### src/rtl/mem_port_arbiter.sv
// mem_port_arbiter
// Shares one single-ported memory between the instruction-fetch port (I) and
// the load/store port (D). One transaction is in flight at a time: it is
// captured in IDLE, presented to memory in ISSUE and acknowledged in RESP.
// D has priority; a streak counter bounds how long a pending fetch can be
// starved. An optional timeout aborts a transaction whose memory never acks.
module mem_port_arbiter #(
   parameter int ADDR_W       = 32,
   parameter int DATA_W       = 32,
   parameter int MAX_D_STREAK = 4,
   parameter int TIMEOUT      = 0
) (
   input  logic                clk,
   input  logic                rst,
   // instruction-fetch requester
   input  logic                i_req,
   input  logic [ADDR_W-1:0]   i_addr,
   output logic [DATA_W-1:0]   i_rdata,
   output logic                i_ack,
   output logic                i_err,
   // load/store requester
   input  logic                d_req,
   input  logic                d_we,
   input  logic [ADDR_W-1:0]   d_addr,
   input  logic [DATA_W-1:0]   d_wdata,
   input  logic [DATA_W/8-1:0] d_wstrb,
   output logic [DATA_W-1:0]   d_rdata,
   output logic                d_ack,
   output logic                d_err,
   // memory side
   output logic                mem_req,
   output logic                mem_we,
   output logic [ADDR_W-1:0]   mem_addr,
   output logic [DATA_W-1:0]   mem_wdata,
   output logic [DATA_W/8-1:0] mem_wstrb,
   input  logic [DATA_W-1:0]   mem_rdata,
   input  logic                mem_ack,
   // status
   output logic                busy
);

   localparam int STRB_W = DATA_W / 8;
   localparam int SW     = $clog2(MAX_D_STREAK + 1);
   localparam int TW     = (TIMEOUT > 1) ? $clog2(TIMEOUT) : 1;

   localparam logic [SW-1:0] STREAK_MAX = SW'(MAX_D_STREAK);
   localparam logic [TW-1:0] TLAST      = TW'((TIMEOUT > 0) ? TIMEOUT - 1 : 0);
   localparam logic          TO_EN      = (TIMEOUT > 0);

   typedef enum logic [1:0] {
      IDLE  = 2'd0,
      ISSUE = 2'd1,
      RESP  = 2'd2
   } state_t;

   state_t        state;
   logic          win_d;    // owner of the transaction in flight: 1 = D, 0 = I
   logic [SW-1:0] streak;   // consecutive D grants taken while I was waiting
   logic [TW-1:0] tcnt;     // ISSUE cycles elapsed without mem_ack

   logic grant;
   logic grant_d;
   logic timed_out;
   logic done;

   // Streak update on a grant: only a D grant that bypasses a waiting fetch
   // extends the streak; anything else restarts it. Saturates at the limit.
   function automatic logic [SW-1:0] streak_next(input logic [SW-1:0] cur,
                                                 input logic          is_d,
                                                 input logic          i_waiting);
      logic [SW-1:0] nxt;
      if (!is_d || !i_waiting)
         nxt = '0;
      else if (cur >= STREAK_MAX)
         nxt = STREAK_MAX;
      else
         nxt = cur + 1'b1;
      return nxt;
   endfunction

   // Read data returned to the winner: memory data on a real ack, zero on abort.
   function automatic logic [DATA_W-1:0] resp_data(input logic          acked,
                                                   input logic [DATA_W-1:0] rd);
      return acked ? rd : '0;
   endfunction

   // Arbitration and completion decode for the current cycle.
   always_comb begin
      grant     = (state == IDLE) && (i_req || d_req);
      grant_d   = d_req && !(i_req && (streak == STREAK_MAX));
      timed_out = TO_EN && (tcnt == TLAST);
      done      = (state == ISSUE) && (mem_ack || timed_out);
   end

   // Sequencer: IDLE -> ISSUE on a grant, ISSUE -> RESP on ack or timeout,
   // RESP -> IDLE unconditionally so a requester can drop req on its ack edge.
   always_ff @(posedge clk) begin
      if (rst) begin
         state   <= IDLE;
         mem_req <= 1'b0;
         busy    <= 1'b0;
         win_d   <= 1'b0;
      end else begin
         unique case (state)
            IDLE: begin
               if (grant) begin
                  state   <= ISSUE;
                  mem_req <= 1'b1;
                  busy    <= 1'b1;
                  win_d   <= grant_d;
               end
            end
            ISSUE: begin
               if (done) begin
                  state   <= RESP;
                  mem_req <= 1'b0;
               end
            end
            RESP: begin
               state <= IDLE;
               busy  <= 1'b0;
            end
            default: begin
               state   <= IDLE;
               mem_req <= 1'b0;
               busy    <= 1'b0;
            end
         endcase
      end
   end

   // Fetch-fairness streak counter, updated only when a grant is made.
   always_ff @(posedge clk) begin
      if (rst) begin
         streak <= '0;
      end else if (grant) begin
         streak <= streak_next(streak, grant_d, i_req);
      end
   end

   // Timeout counter: restarts at each grant and counts ISSUE cycles.
   always_ff @(posedge clk) begin
      if (rst) begin
         tcnt <= '0;
      end else if (grant) begin
         tcnt <= '0;
      end else if ((state == ISSUE) && !done) begin
         tcnt <= tcnt + 1'b1;
      end
   end

   // Capture the winner's operands; they stay stable for the whole ISSUE phase.
   // A fetch is always presented as a read with no byte enables.
   always_ff @(posedge clk) begin
      if (rst) begin
         mem_we    <= 1'b0;
         mem_addr  <= '0;
         mem_wdata <= '0;
         mem_wstrb <= '0;
      end else if (grant) begin
         if (grant_d) begin
            mem_we    <= d_we;
            mem_addr  <= d_addr;
            mem_wdata <= d_wdata;
            mem_wstrb <= d_wstrb;
         end else begin
            mem_we    <= 1'b0;
            mem_addr  <= i_addr;
            mem_wdata <= '0;
            mem_wstrb <= {STRB_W{1'b0}};
         end
      end
   end

   // Completion: one-cycle ack (plus err on abort) and rdata update for the
   // winner only; the other port's rdata keeps its last value.
   always_ff @(posedge clk) begin
      if (rst) begin
         i_ack   <= 1'b0;
         i_err   <= 1'b0;
         d_ack   <= 1'b0;
         d_err   <= 1'b0;
         i_rdata <= '0;
         d_rdata <= '0;
      end else begin
         i_ack <= 1'b0;
         i_err <= 1'b0;
         d_ack <= 1'b0;
         d_err <= 1'b0;
         if (done) begin
            if (win_d) begin
               d_ack   <= 1'b1;
               d_err   <= !mem_ack;
               d_rdata <= resp_data(mem_ack, mem_rdata);
            end else begin
               i_ack   <= 1'b1;
               i_err   <= !mem_ack;
               i_rdata <= resp_data(mem_ack, mem_rdata);
            end
         end
      end
   end

endmodule

### config.mk
export PLATFORM = asap7
export DESIGN_NAME = mem_port_arbiter
export DESIGN_NICKNAME = d
export VERILOG_FILES = /design/src/rtl/mem_port_arbiter.sv
export SDC_FILE = /design/constraint.sdc
export NUM_CORES = 1
export LEC_CHECK = 0
export BUFFER_PORTS_ARGS = -buffer_cell BUFx2_ASAP7_75t_R
export CAP_MARGIN = 20
export CELL_PAD_IN_SITES_DETAIL_PLACEMENT = 0
export CELL_PAD_IN_SITES_GLOBAL_PLACEMENT = 1
export CORE_ASPECT_RATIO = 2
export CORE_UTILIZATION = 35
export CORNER = WC
export CTS_BUF_LIST = BUFx4_ASAP7_75t_R
export DETAILED_ROUTE_END_ITERATION = 10
export GPL_ROUTABILITY_DRIVEN = 0
export PLACE_DENSITY_LB_ADDON = 0.1
export SLEW_MARGIN = 5
export SYNTH_ARGS = -nofsm -noshare
export SYNTH_HDL_FRONTEND = slang
export SYNTH_SLANG_ARGS = --single-unit
### constraint.sdc
# times in ps, capacitances in fF
create_clock -name clk -period 410 [get_ports clk]
set_clock_uncertainty 20 [all_clocks]
set_input_delay 20.5 -clock clk [delete_from_list [all_inputs] [get_ports clk]]
set_output_delay 20.5 -clock clk [all_outputs]
set_load 1 [all_outputs]
# Word level (Yosys, flattened, before mapping)
# Index checks and enable logic that the tools add are counted.
# totals
word_cells	62
in_bits	138
out_inout_bits	139
ff_bits	145
# classes
n_bitwise	4
n_reduce_logical	20
n_lt_le_gt_ge	1
muxes	16
add_sub_neg	1
eq_ne	5
# ops
op	n
$mux 32	3
$reduce_and 2->1	5
$mux 3	2
$reduce_or 3->1	2
$mux 1	5
$logic_and 1x1->1	4
$logic_not 1->1	4
$mux 2	2
$mux 4	1
$ne 2x2->1 const B	2
$not 1->1	4
$pmux 2 s2	1
$add 3x1->3 const B	1
$eq 3x3->1 const B	1
$ge 3x3->1 const B	1
$pmux 1 s3	1
$reduce_and 3->1	1
$eq 2x1->1 const B	1
$eq 2x2->1 const B	1
$logic_not 2->1	1
$logic_or 1x1->1	2
$pmux 1 s2	1
$reduce_or 2->1	1

# Longest topological paths before layout
# Gate-level depths: netlist of the first run.
# logic_depth
ltp_word	7
mapped_depth	7
ltp_nobuf	4

# Least setup slack after synthesis of the first run
# No wires, ideal clock.
# synth_timing
path_kind	register -> register
startpoint	reg state[1]
endpoint	reg d_rdata[10]
synth_period_minus_slack_ps	388.4
required_time_ps	362.7
setup_ps	27.3
setup_slack_ps	21.6
arrival_time_ps	341.1
path_buffers	3
stages_incl_launch_ff	8
path_cell_list	DFFHQNx1 > INVx1 > OR4x1 > BUFx6f > BUFx12f > NAND2x1 > OA211x2 > BUFx3
# synth_via
elab_chain_cells	3
# synth_lines
item	line_no	rtl
from (decl)	56	state_t state;
from (signal assigned)	99	state <= IDLE;
from (signal assigned)	107	state <= ISSUE;
from (signal assigned)	115	state <= RESP;
$eq 2x1->1	92	done = (state == ISSUE) && (mem_ack || timed_out);
$logic_and 1x1->1	92	
$reduce_and 2->1 (no source line)	n/a	
to (signal assigned)	194	d_rdata <= resp_data(mem_ack, mem_rdata);
to (decl)	27	output logic [DATA_W-1:0] d_rdata,
# Every way passes these cells.
# A chain may end at the register's enable or synchronous reset.

# Worst setup path after layout of the first run
# layout_timing
startpoint	reg streak[0]
endpoint	reg mem_wdata[7]
# layout_via
elab_chain_cells	5
# layout_lines
item	line_no	rtl
from (decl)	58	logic [SW-1:0] streak;
from (signal assigned)	137	streak <= streak_next(streak, grant_d, i_req);
$eq 3x3->1	90	grant_d = d_req && !(i_req && (streak == STREAK_MAX));
$logic_and 1x1->1	90	
$logic_not 1->1	90	
$logic_and 1x1->1	90	
$mux 32	161	if (grant_d) begin
to (signal assigned)	164	mem_wdata <= d_wdata;
to (decl)	34	output logic [DATA_W-1:0] mem_wdata,
# Every way passes these cells.

==> metrics.txt, run 1 <==
run status finished clean; achievable frequency 2530 MHz; ys async rst share 0%; WL final 2710 um; fin crit share 96.5%; detailed router's first-iteration violation count 112; Initial Util 35.4%; Setup Crit Path Kind flop to flop; IO buf count 276; share of cells above drive strength 1 64.3%; Core Footprint 271 um^2; Synth Flop Type DFFHQNx1; largest net degree at the start of global routing 60; Final min period 396 ps; Routed WL per cell 1.69 um; final net count 1,563; startpoint types flop; first-pass GRT wire length 3920 um; TritonCTS Buffers 17; CTS H-tree depth 4; syn_area_per_cell 0.123 um^2; peak supply drop 0.00189 V; relative slew slack 61.2%; vias per cell 5.67; Detailed Routing Iterations Pass 1 4; Worst EP arrival 469 ps; Cell Count, Final, Fillers Out 1,608; Slew Viols, Final 0; Seq/Total Area, Yosys 44.2%; Required @ worst endpoint 484 ps; yosys warns 1; row cnt 86; leading cell type in the layout, fill and taps excluded BUFx2; synthesized instance count 781; DIE HEIGHT 25.4 um; CTS Root Cell BUFx4; number of global-route vias before repair 7,741; via count 9,116; total global-route track usage 8.91%; final setup vio count 0; dpl hpwl 1780 um; Tightest Pin Transition 124 ps; placed cell count 1,130; DIE WIDTH 13.7 um; R2R depth 6; DRC Markers 0; CP max FO 14; max_cap viols 0; CTS tree built; Post-Syn Area 95.7 um^2; Synth-to-Final Area Change 54.4%; Routed Antenna Nets 0; Ports 277; total gr overflow 0; commonest non-fill, non-tap cells in the layout 733 x BUFx2, 148 x INVx1, 145 x DFFHQNx1; power per cell area 5280 nW/um^2; # clock sinks 145; CTS Buffer Depth 2; Distinct cells, synth 22; Hold Crit Class primary input to flop; Die Area 348 um^2; Min Hold Slack 14.4 ps; diodes inserted 0; Reg clk slew, reported paths 35 ps; worst skew pair latency 111 ps; CP Capture Type flop; Lkg Pwr 1.97 uW; Final Hold Viols 0; hold depth 5; Yosys reg bits 145
Yosys cell counts (2+ instances only):
library cell | count | area, um^2
AND2x2 | 44 | 3.85
AND3x1 | 36 | 3.15
AO21x1 | 4 | 0.350
AO32x1 | 40 | 4.67
BUFx12f | 4 | 1.05
BUFx2 | 51 | 3.72
BUFx3 | 61 | 5.34
BUFx6f | 8 | 1.17
DFFHQNx1 | 145 | 42.3
INVx1 | 149 | 6.52
NAND2x1 | 65 | 5.69
NOR2x1 | 3 | 0.262
OA211x2 | 66 | 7.70
OA21x2 | 33 | 3.37
OR3x1 | 64 | 5.60
OR4x1 | 2 | 0.204
report_power, final:
part | total, uW | leakage, uW | switching, uW | internal [uW]
sequential | 371 | 0.390 | 9.40 | 361
combinational | 214 | 1.54 | 85.8 | 127
clock | 195 | 0.0443 | 113 | 82.6
total | 780 | 1.97 | 208 | 570
critical path, stage by stage (launching register included):
cell      delay [ps]
DFFHQNx1         100
NAND2x1           39
OA31x2            55
BUFx2             58
AO32x1            45
BUFx2             28
AND2x2            28
repair_timing:
| action | CTS | global route |
|---|---|---|
| hold endpoints to repair | 141 | 51 |
| setup buffers | 0 | 3 |
| hold buffers | 235 | 210 |
| gates resized for setup | 0 | 3 |
| endpoints found under the setup margin | 0 | 29 |
flip-flops by register name, summed over array words and instances (netlist names):
signal,cells
d_ack,1
win_d,1
busy,1
state,2
mem_wdata,32
d_err,1
i_err,1
streak,3
mem_addr,32
mem_we,1
i_ack,1
d_rdata,32
mem_req,1
mem_wstrb,4
i_rdata,32
cell type report:
class,count,area (um^2)
Timing Repair Buffer,748,55.4
Clock buffer,23,2.35
Inverter,149,6.56
Fill cell,1546,123
Multi-Input combinational cell,362,35.6
Clock inverter,7,0.467
Tie cell,2,0.0875
Tap cell,172,5.02
Sequential cell,145,42.3
path summary, 6_finish.rpt:
| kind | endpoint | startpoint | slack, ps |
|---|---|---|---|
| worst max-delay path | mem_wdata[7] | streak[0] | 14 |
| worst min register to register | mem_req | mem_req | 95 |
| worst max register to register | mem_wdata[7] | streak[0] | 14 |
| worst min-delay path | d_rdata[23] | mem_rdata[23] | 14 |
routing by layer:
metal | part of all wire [%] | routed length, um | track usage [%]
M4 | 11 | 294 | 5.11
M3 | 49 | 1320 | 17.2
M7 | 0 | 0 | 0
M6 | 0 | 0 | 0
M2 | 37 | 998 | 18.1
M5 | 3.5 | 96 | 3.36
logic make-up (layout without fill, tap and decap cells):
logic type | count (synthesis) | after routing | share of synthesized area [%]
compound gates | 147 | 147 | 17.5
buf+inv | 273 | 927 | 18.6
flops | 145 | 145 | 44.2
other cells | 1 | 2 | 0.0457
simple gates | 215 | 215 | 19.7
per-stage QoR:
step           util, %  TNS (ps)  instance area (um^2)  total power (uW)  setup slack (ps)
2_1_floorplan        -         0                  95.8               495              21.6
3_3_place_gp      41.5         0                   112               537              34.0
3_5_place_dp      41.5         0                   112               536              29.8
4_1_cts           48.8         0                   132               756              7.29
5_1_grt           54.6   -0.0954                   148               807           -0.0954
6_report          54.6         0                   148               780              14.4
Note: power is estimated with default switching activity, not from simulation.
==> run 2: changes to the inputs <==
BUFFER_PORTS_ARGS = -buffer_cell BUFx4_ASAP7_75t_R   (was -buffer_cell BUFx2_ASAP7_75t_R)
==> metrics.txt, run 2 (same netlist as run 1, synthesis figures left out) <==
diodes inserted 0; R2R depth 5; vias per cell 5.69; Setup Crit Path Kind flop to flop; TritonCTS Buffers 17; Multi-input gate area 35.6 um^2; Routed Antenna Nets 0; Hold Crit Class primary input to flop; Detailed Routing Iterations Pass 1 4; CP max FO 43; Synth-to-Final Area Change 55.2%; worst r2r src state[0]; Min Hold Slack 11.3 ps; # clock sinks 145; max_cap viols 0; Critical Path Sink i_rdata[20]; total power 775 uW; via count 8,604; total gr overflow 0; total global-route track usage 8.92%; pre-CTS WS 26.9 ps; share of cells above drive strength 1 61.8%; delay-heaviest family, CP flip-flops; CTS tree built; filler instances 1,487; Cell Count, Final, Fillers Out 1,511; Worst EP arrival 465 ps; DRC Markers 0; WP buf/inv 2; CP cell instances OR4x1, BUFx10, NAND2x1, OA211x2, BUFx2; commonest non-fill, non-tap cells in the layout 361 x BUFx2, 295 x BUFx4, 148 x INVx1; detailed router's first-iteration violation count 145; CTS Root Cell BUFx4; Final Hold Viols 0; Required @ worst endpoint 481 ps; peak supply drop 0.00152 V; Ports 277; number of global-route vias before repair 7,769; CTS Buffer Depth 2; worst skew pair latency 110 ps; row cnt 86; relative slew slack 54.1%; CTS H-tree depth 4; reg2reg end i_rdata[20]; run status finished clean; crit-path max cell delay 108 ps; leading cell type in the layout, fill and taps excluded BUFx2; IO buf count 276; Final min period 395 ps; Setup WS post-layout 15.4 ps; register-to-register setup slack 15 ps; Die Area 348 um^2; fin crit share 96.2%; largest net degree at the start of global routing 72; placed cell count 1,126; Tightest Pin Transition 147 ps; first-pass GRT wire length 3940 um; Reg clk slew, reported paths 36 ps; WL final 2600 um; final net count 1,467; Core Footprint 271 um^2; DIE WIDTH 13.7 um; DIE HEIGHT 25.4 um; Routed WL per cell 1.72 um; final setup vio count 0; Lkg Pwr 2.14 uW; Slowest-stage cell, CP DFFHQNx1; Crit. Startpoint state[0]; dpl hpwl 1740 um; CP Capture Type flop; RSZ-0062 raised after global routing false; Initial Util 35.4%; storage element area 42.3 um^2; startpoint types flop; setup TNS 0 ps; Crit path depth 5; Slew Viols, Final 0; achievable frequency 2530 MHz; power per cell area 5220 nW/um^2
-- run 2: cell type report --
cell class / instances / share of cell area, %
tie cells: 2 / 0.0589
well taps: 172 / 3.38
repair buffers: 652 / 38.0
inverters: 149 / 4.42
multi-input cells: 362 / 24.0
flip-flops and latches: 145 / 28.5
clock buffers: 19 / 1.31
clock inverters: 10 / 0.422
-- run 2: worst min-delay path by stage --
| stage | start | to | slack (ps) | cells after the start |
|---|---|---|---|---|
| after floorplan | rst | i_ack | -5 | 1 |
| after global routing | d_wdata[20] | mem_wdata[20] | 0.02 | 5 |
| after detailed placement | rst | i_ack | 37 | 2 |
| final | i_addr[15] | mem_addr[15] | 11 | 5 |
| after global placement | rst | i_ack | 36 | 2 |
| after CTS | d_addr[10] | mem_addr[10] | -48 | 3 |
-- run 2: layer usage --
layer  routed length (um)  up-vias  GRT usage [%]
M2                    990     4405           18.6
M4                    267      101           5.02
M5                     97        0           3.28
M1                      -     3573              -
M7                      0        -              0
M6                      0        0              0
M3                   1250      525           17.0
-- run 2: repair_timing --
| action | in CTS | in global routing |
|---|---|---|
| hold buffers | 233 | 122 |
| setup endpoints to repair | 0 | 12 |
| setup buffers | 0 | 1 |
| hold endpoints to repair | 140 | 63 |
| gates resized for setup | 0 | 5 |
-- run 2: power breakdown --
| group | internal, uW | switching, uW |
|---|---|---|
| Combinational | 139 | 81.2 |
| Clock | 70.5 | 112 |
| Sequential | 361 | 9.38 |
| Total | 570 | 202 |
-- run 2: tightest hold or removal path: cells and delay by family --
| family | cells | cell delay [ps] |
|---|---|---|
| buffers and inverters | 3 | 87 |
| and+or+nand+nor | 2 | 61 |
-- run 2: metrics by stage --
stage                     util [%]  instance area, um^2
after global routing          54.9                  149
final                         54.9                  149
after floorplan                  -                 95.8
after detailed placement      44.3                  120
after CTS                     51.5                  139
after global placement        44.3                  120
==> run 3: changes to the inputs <==
CTS_BUF_LIST = BUFx16f_ASAP7_75t_R   (was BUFx4_ASAP7_75t_R)
SLEW_MARGIN = 25   (was 5)
==> metrics.txt, run 3 (same netlist as run 1, synthesis figures left out) <==
commonest non-fill, non-tap cells in the layout 276 x BUFx4, 150 x INVx1, 146 x BUFx2; worst skew pair latency 81 ps; CTS tree built; Final Hold Viols 0; Initial Util 35.4%; Worst EP arrival 452 ps; Ports 277; total gr overflow 0; Tightest Pin Transition 149 ps; row cnt 86; dpl hpwl 1740 um; post-route design area 136 um^2; share of cells above drive strength 1 54.2%; setup TNS 0 ps; WHS Endpoint i_rdata[27]; Synth-to-Final Area Change 42.4%; placed instance area 120 um^2; worst r2r src state[0]; hold_sp mem_rdata[27]; # clock sinks 145; first-pass GRT wire length 3810 um; Required @ worst endpoint 463 ps; RSZ-0062 raised after global routing false; CP max FO 29; IO buf count 276; largest net degree at the start of global routing 72; Slew Viols, Final 0; register-to-register setup slack 11 ps; DIE HEIGHT 25.4 um; WL final 2450 um; Die Area 348 um^2; TritonCTS Buffers 17; fin crit share 97.3%; peak supply drop 0.00311 V; Setup Crit Path Kind flop to flop; CTS Root Cell BUFx16f; DIE WIDTH 13.7 um; hold depth 3; placed cell count 1,126; Routed WL per cell 1.89 um; CTS H-tree depth 4; via count 7,665; diodes inserted 0; reg2reg end mem_addr[21]; relative slew slack 53.4%; Core Footprint 271 um^2; Reg clk slew, reported paths 16 ps; power per cell area 6880 nW/um^2; Lkg Pwr 2.01 uW; Min Hold Slack 4.84 ps; Routed Antenna Nets 0; Final min period 399 ps; number of global-route vias before repair 7,241; leading cell type in the layout, fill and taps excluded BUFx4; max_cap viols 0; achievable frequency 2510 MHz; R2R depth 5; run status finished clean; CP Capture Type flop; Hold Crit Class primary input to flop; startpoint types flop; Detailed Routing Iterations Pass 1 4; detailed router's first-iteration violation count 141; CTS Buffer Depth 2; total global-route track usage 8.66%; Cell Count, Final, Fillers Out 1,295; DRC Markers 0; Core Util, Final 50.3%; Setup Buffers After CTS 0; vias per cell 5.92; final net count 1,251; final setup vio count 0
## run 3: changes by cell type in the layout (fill, tap and decap cells not counted), sizes merged
cell	before	now
INV	159	161
BUF	671	453
## run 3: timing repair
action                     in CTS  in global routing
hold endpoints to repair      137                  0
setup endpoints to repair       0                 19
gates resized for setup         0                  2
hold buffers                  140                  0
## run 3: worst max path at each step
stage	startpoint	to	slack, ps	cells past startpoint
4_1_cts	state[0]	mem_addr[20]	6	6
5_1_grt	state[0]	mem_addr[28]	0.4	5
3_5_place_dp	state[0]	mem_addr[15]	27	5
6_report	state[0]	mem_addr[21]	11	5
2_1_floorplan	state[1]	d_rdata[10]	22	7
3_3_place_gp	streak[1]	mem_we	32	5
## run 3: power breakdown
group / leakage, uW / switching, uW / internal, uW
clock: 0.129 / 138 / 227
sequential: 0.390 / 9.38 / 365
combinational: 1.49 / 74.8 / 121
total: 2.01 / 222 / 714
## run 3: cell type report
class	instances	area [um^2]
Clock buffer	17	5.45
Fill cell	1457	135
Timing Repair Buffer	436	40.6
Multi-Input combinational cell	362	35.6
Tap cell	172	5.02
Tie cell	2	0.0875
Inverter	149	6.56
Sequential cell	145	42.3
Clock inverter	12	0.714
## run 3: critical path: stages, from the launching register on
cell and delay [ps]:
DFFHQNx1 103, OA211x2 100, BUFx6f 52, OA21x2 49, AND3x1 25, BUFx2 27
## run 3: per-stage QoR
step | worst slack (ps) | power (uW)
after floorplan | 21.6 | 495
after global placement | 31.5 | 559
after detailed placement | 26.9 | 559
after CTS | 6.49 | 946
after global routing | 0.362 | 966
final | 10.9 | 938
## run 3: per-layer routing
| metal | GRT usage [%] | wire (um) | vias to the layer above |
|---|---|---|---|
| M1 | - | - | 3141 |
| M2 | 18.4 | 958 | 3948 |
| M3 | 16.4 | 1130 | 472 |
| M4 | 4.67 | 257 | 104 |
| M5 | 3.12 | 99 | 0 |
| M6 | 0 | 0 | 0 |
| M7 | 0 | 0 | - |
